$ cat src/rtl/masked_sbox_layer_serial.sv
// Nibble-serial driver for a two-share, 1-cycle-latency S-box core: streams a masked
// state through the core one nibble pair per cycle and reassembles the masked result.
module masked_sbox_layer_serial #(
   parameter int NIBBLES = 16
) (
   input  logic                   clk,
   input  logic                   rst_n,
   input  logic                   in_valid,
   output logic                   in_ready,
   input  logic [4*NIBBLES-1:0]   in_share0,
   input  logic [4*NIBBLES-1:0]   in_share1,
   output logic [3:0]             sbox_a0,
   output logic [3:0]             sbox_a1,
   input  logic [3:0]             sbox_x0,
   input  logic [3:0]             sbox_x1,
   output logic                   out_valid,
   input  logic                   out_ready,
   output logic [4*NIBBLES-1:0]   out_share0,
   output logic [4*NIBBLES-1:0]   out_share1,
   output logic                   busy
);

   localparam int W  = 4 * NIBBLES;
   localparam int CW = $clog2(NIBBLES + 1);
   localparam logic [CW-1:0] LAST = CW'(NIBBLES);

   typedef enum logic [1:0] {
      IDLE = 2'd0,
      RUN  = 2'd1,
      DONE = 2'd2
   } state_t;

   state_t          state_r;
   logic [CW-1:0]   cnt_r;
   logic [W-1:0]    src0_r;
   logic [W-1:0]    src1_r;
   logic [W-1:0]    dst0_r;
   logic [W-1:0]    dst1_r;
   logic            issue_s;

   // Sequencer: load, issue/capture shift chains and handshake flags.
   always_ff @(posedge clk or negedge rst_n) begin
      if (!rst_n) begin
         state_r   <= IDLE;
         cnt_r     <= '0;
         src0_r    <= '0;
         src1_r    <= '0;
         dst0_r    <= '0;
         dst1_r    <= '0;
         in_ready  <= 1'b1;
         out_valid <= 1'b0;
         busy      <= 1'b0;
      end else begin
         case (state_r)
            IDLE: begin
               if (in_valid) begin
                  src0_r   <= in_share0;
                  src1_r   <= in_share1;
                  cnt_r    <= '0;
                  state_r  <= RUN;
                  in_ready <= 1'b0;
                  busy     <= 1'b1;
               end else begin
                  state_r  <= IDLE;
               end
            end
            RUN: begin
               // The core output seen at cnt==0 is whatever it held before; skip it.
               if (cnt_r != '0) begin
                  dst0_r <= {sbox_x0, dst0_r[W-1:4]};
                  dst1_r <= {sbox_x1, dst1_r[W-1:4]};
               end else begin
                  dst0_r <= dst0_r;
                  dst1_r <= dst1_r;
               end
               if (cnt_r == LAST) begin
                  src0_r    <= '0;
                  src1_r    <= '0;
                  cnt_r     <= '0;
                  state_r   <= DONE;
                  out_valid <= 1'b1;
               end else begin
                  src0_r    <= {4'h0, src0_r[W-1:4]};
                  src1_r    <= {4'h0, src1_r[W-1:4]};
                  cnt_r     <= cnt_r + CW'(1);
               end
            end
            DONE: begin
               if (out_ready) begin
                  state_r   <= IDLE;
                  out_valid <= 1'b0;
                  busy      <= 1'b0;
                  in_ready  <= 1'b1;
               end else begin
                  state_r   <= DONE;
               end
            end
            default: begin
               state_r   <= IDLE;
               cnt_r     <= '0;
               src0_r    <= '0;
               src1_r    <= '0;
               in_ready  <= 1'b1;
               out_valid <= 1'b0;
               busy      <= 1'b0;
            end
         endcase
      end
   end

   // Core operands are forced to zero whenever no nibble is being issued.
   always_comb begin
      issue_s = (state_r == RUN) && (cnt_r < LAST);
      if (issue_s) begin
         sbox_a0 = src0_r[3:0];
         sbox_a1 = src1_r[3:0];
      end else begin
         sbox_a0 = 4'h0;
         sbox_a1 = 4'h0;
      end
   end

   assign out_share0 = dst0_r;
   assign out_share1 = dst1_r;

endmodule

$ cat config.mk
export PLATFORM = ihp-sg13g2
export DESIGN_NAME = masked_sbox_layer_serial
export DESIGN_NICKNAME = d
export VERILOG_FILES = /design/src/rtl/masked_sbox_layer_serial.sv
export SDC_FILE = /design/constraint.sdc
export NUM_CORES = 1
export LEC_CHECK = 0
export ABC_AREA = 1
export BUFFER_PORTS_ARGS = -buffer_cell sg13g2_buf_2
export CAP_MARGIN = 0
export CELL_PAD_IN_SITES_DETAIL_PLACEMENT = 0
export CELL_PAD_IN_SITES_GLOBAL_PLACEMENT = 1
export CORE_MARGIN = 22
export CORE_UTILIZATION = 44
export DETAILED_ROUTE_END_ITERATION = 8
export GPL_TIMING_DRIVEN = 1
export PLACE_DENSITY_LB_ADDON = 0.25
export SYNTH_ARGS = -nofsm -noshare
export SYNTH_HDL_FRONTEND = slang
export SYNTH_SLANG_ARGS = --single-unit
$ cat constraint.sdc
create_clock -name clk -period 1.1 [get_ports clk]
set_input_delay 0.11 -clock clk [delete_from_list [all_inputs] [get_ports clk]]
set_output_delay 0.11 -clock clk [all_outputs]
set_load 0.02 [all_outputs]
==> results.toml <==
[synth]
synth_flop_cell = "dfrbpq_1"
netlist_area_um2 = 22400
ys_types = 21
synth-seq-area-share_pct = 58.2
synthCells = 1257
ys_ff_latch = 266
synth_nets = 1397
yosysWarnings = 1
syn_area_per_cell_um2 = 17.8

[place]
port_buffers = 278
gp_congestion = 0.571
dp_hpwl_um = 39300
place_area_um2 = 26000

[sta]
tightest_slew_ns = 0.237
setup_violations = 116
period_share_pct = 107
finalWorstSetupSlack_ns = -0.0737
drv_fanout = 0
grt_setup_unrepaired = "yes"
finalSetupTns_ns = -3.88
finalMaxSlewViolations = 0
min_period_ns = 1.17
fmax_mhz = 852
hold_viol_final = 0
clock_skew_ns = 0.00814
relSlewSlack_pct = 90.5

[layout]
regArea_um2 = 13000
drive_gt1_share_pct = 39.4
stdcell_area_um2 = 31300
area_growth_pct = 40.1
multiInputGateArea_um2 = 7590
fin_nets = 1927
diodes = 0
fill_cells = 2494
final_cell_mix = "buf_2, dfrbpq_1, a21oi_1"
layout_commonest_cell = "buf_2"

[setup_path]
path_cells = "inv_2 -> nor2_2 -> buf_2 -> buf_2 -> nand2_2 -> nand2_2 -> buf_8 -> buf_16 -> buf_16 -> buf_16 -> nor2_2 -> a21oi_2"
required_ns = 1.28
arrival_ns = 1.36
crit_slowest_cell = "dfrbpq_2"
path_common_cell = "buf_16"
crit_path_max_incr_delay_ns = 0.19
critical_path_class = "flip-flop to flip-flop"
worstSetupStartpointType = "flip-flop"
cp_max_fo = 8
crit_path_end_kind = "flip-flop"

[floorplan]
start_util_pct = 44.6
die_h_um = 269
taps = 0
row_count = 59
io-pin-count = 279
die_w_um = 269
core_area_um2 = 50200
die_area_um2 = 72600

[power_and_ir_drop]
ir_worst_vdd_mv = 22.2
p_int_mw = 35.8
power_switching_mw = 13.7
swShare_pct = 27.7
pwr-share-clk_pct = 18.1
power.leakage_nw = 1480
pwr-share-seq_pct = 43.4
p_per_area_nw_per_um2 = 1580
p_comb_share_pct = 38.5

[outcome]
violations = "negative setup slack"
outcome = "complete, but fails checks"

[detailed_routing]
wirelength_um = 51600
vias = 10300
dr.pass1.iters = 4
drt_iter0_drc = 395
drtAntennaViolNets = 0
via_per_inst = 5.77
wl_per_cell_um = 28.8
drc_errors = 0

[clock_network]
cts.path.max_buffers = 3
cts_max_level = 3
cts.reportedPaths.clkPinSlew_ns = 0.03
clkLatencyLatePin_ns = 0.31
clock-root-buffer = "buf_8"
cts_tree = "done"
cts_inserted_buffers = 43
cts.sinks = 266

[global_route]
grt_overflow = 0
grt_pass1_vias = 11000
grt_max_degree = 9
grt_pass1_wl_um = 75900
grt.total_usage_pct = 8.88
antenna_found_initial = 0

[flow_run]
drv_cap = 0

[hold_path]
hold_path.class = "input pin to flip-flop"
[final timing paths]
| kind | startpoint | end | slack [ns] | depth (start not counted) |
|---|---|---|---|---|
| max in group asynchronous | rst_n | out_share0[35]$_DFFE_PN0P_ | 0.45 | 5 |
| worst max register to register | state_r[0]$_DFFE_PN0P_ | out_share0[49]$_DFFE_PN0P_ | -0.07 | 12 |
| worst min register to register | busy$_DFFE_PN0P_ | busy$_DFFE_PN0P_ | 0.29 | 2 |
| worst min-delay path | in_share1[25] | src1_r[25]$_DFFE_PN0P_ | 0.03 | 3 |
| worst max-delay path | state_r[0]$_DFFE_PN0P_ | out_share0[49]$_DFFE_PN0P_ | -0.07 | 12 |
| min in group asynchronous | rst_n | out_share0[37]$_DFFE_PN0P_ | 0.08 | 1 |
[power by group through the flow]
stage,sequential (mW),clock [mW],combinational (mW)
after CTS,21.4,9.04,14.6
after global placement,21.5,0,13.0
after global routing,21.9,9.39,20.5
after floorplan,21.5,0,5.95
after detailed placement,21.5,0,13.3
final,21.5,8.96,19.1
[synthesized netlist by cell type (2+ instances only)]
master    instances  share of area (%)
nand2_2           2              0.097
a21oi_1         261                 11
nor3_1            2              0.081
nand2_1          92                3.0
nand3_1         124                5.0
buf_2            46                1.9
dfrbpq_1        266                 58
inv_1            83                2.0
buf_4             4               0.26
buf_8            20                2.1
buf_16           12                2.4
nor2_1          141                4.6
o21ai_1          74                3.0
nor2_2           51                2.5
a21oi_2          48                3.1
buf_1            19               0.62
nor2b_1           8               0.32
[worst max-delay path, delay by kind of cell, from the launching register on]
family          cells  cell delay [ns]
buf+inv             7             0.56
flops               1             0.19
simple gates        4             0.23
compound gates      1             0.06
[per-stage QoR]
step	worst slack [ns]	power (mW)	instances	util (%)	hold slack, ns
detailed placement	-0.172	34.8	1674	51.8	0.279
floorplan	0.155	27.5	1257	-	0.207
global placement	-0.00385	34.5	1667	51.7	0.275
CTS	-0.124	45.1	1765	58.1	0.000274
global route	-0.164	51.8	1792	62.4	0.00219
finish	-0.0737	49.6	1792	62.4	0.0266
[area by class of cell]
| type | instances | area share (%) |
|---|---|---|
| Clock buffer | 50 | 6.61 |
| Inverter | 85 | 1.50 |
| Multi-Input combinational cell | 805 | 24.2 |
| Sequential cell | 266 | 41.6 |
| Timing Repair Buffer | 586 | 26.1 |
[routing by layer]
metal | global-route usage, % | up-vias | routed length [µm]
Metal5 | 0 | - | 0
Metal4 | 0 | 0 | 347
Metal3 | 13.8 | 79 | 21700
Metal2 | 22.7 | 4759 | 29500
Metal1 | - | 5506 | -
[timing repair]
action / CTS / global route
gates resized for setup: 78 / 197
hold buffers: 33 / 6
pin swaps: 4 / 11
hold endpoints to repair: 33 / 6
setup endpoints to repair: 74 / 261
setup buffers: 8 / 23
[sequential cells by signal (all words and copies together), names as in the netlist]
name and flops:
out_valid 1, cnt_r 5, out_share0 64, out_share1 64, busy 1, in_ready 1
state_r 2, src0_r 64, src1_r 64
[kinds of logic (layout without fill, tap and decap cells)]
family	Yosys count	count (layout)	synth area share, %
AND/OR/NAND/NOR	421	421	15.6
AO/OA/AOI/OAI	384	384	16.7
flip-flops	266	266	58.2
buffers and inverters	186	721	9.38
No activity file was read; power rests on OpenSTA's default activity.
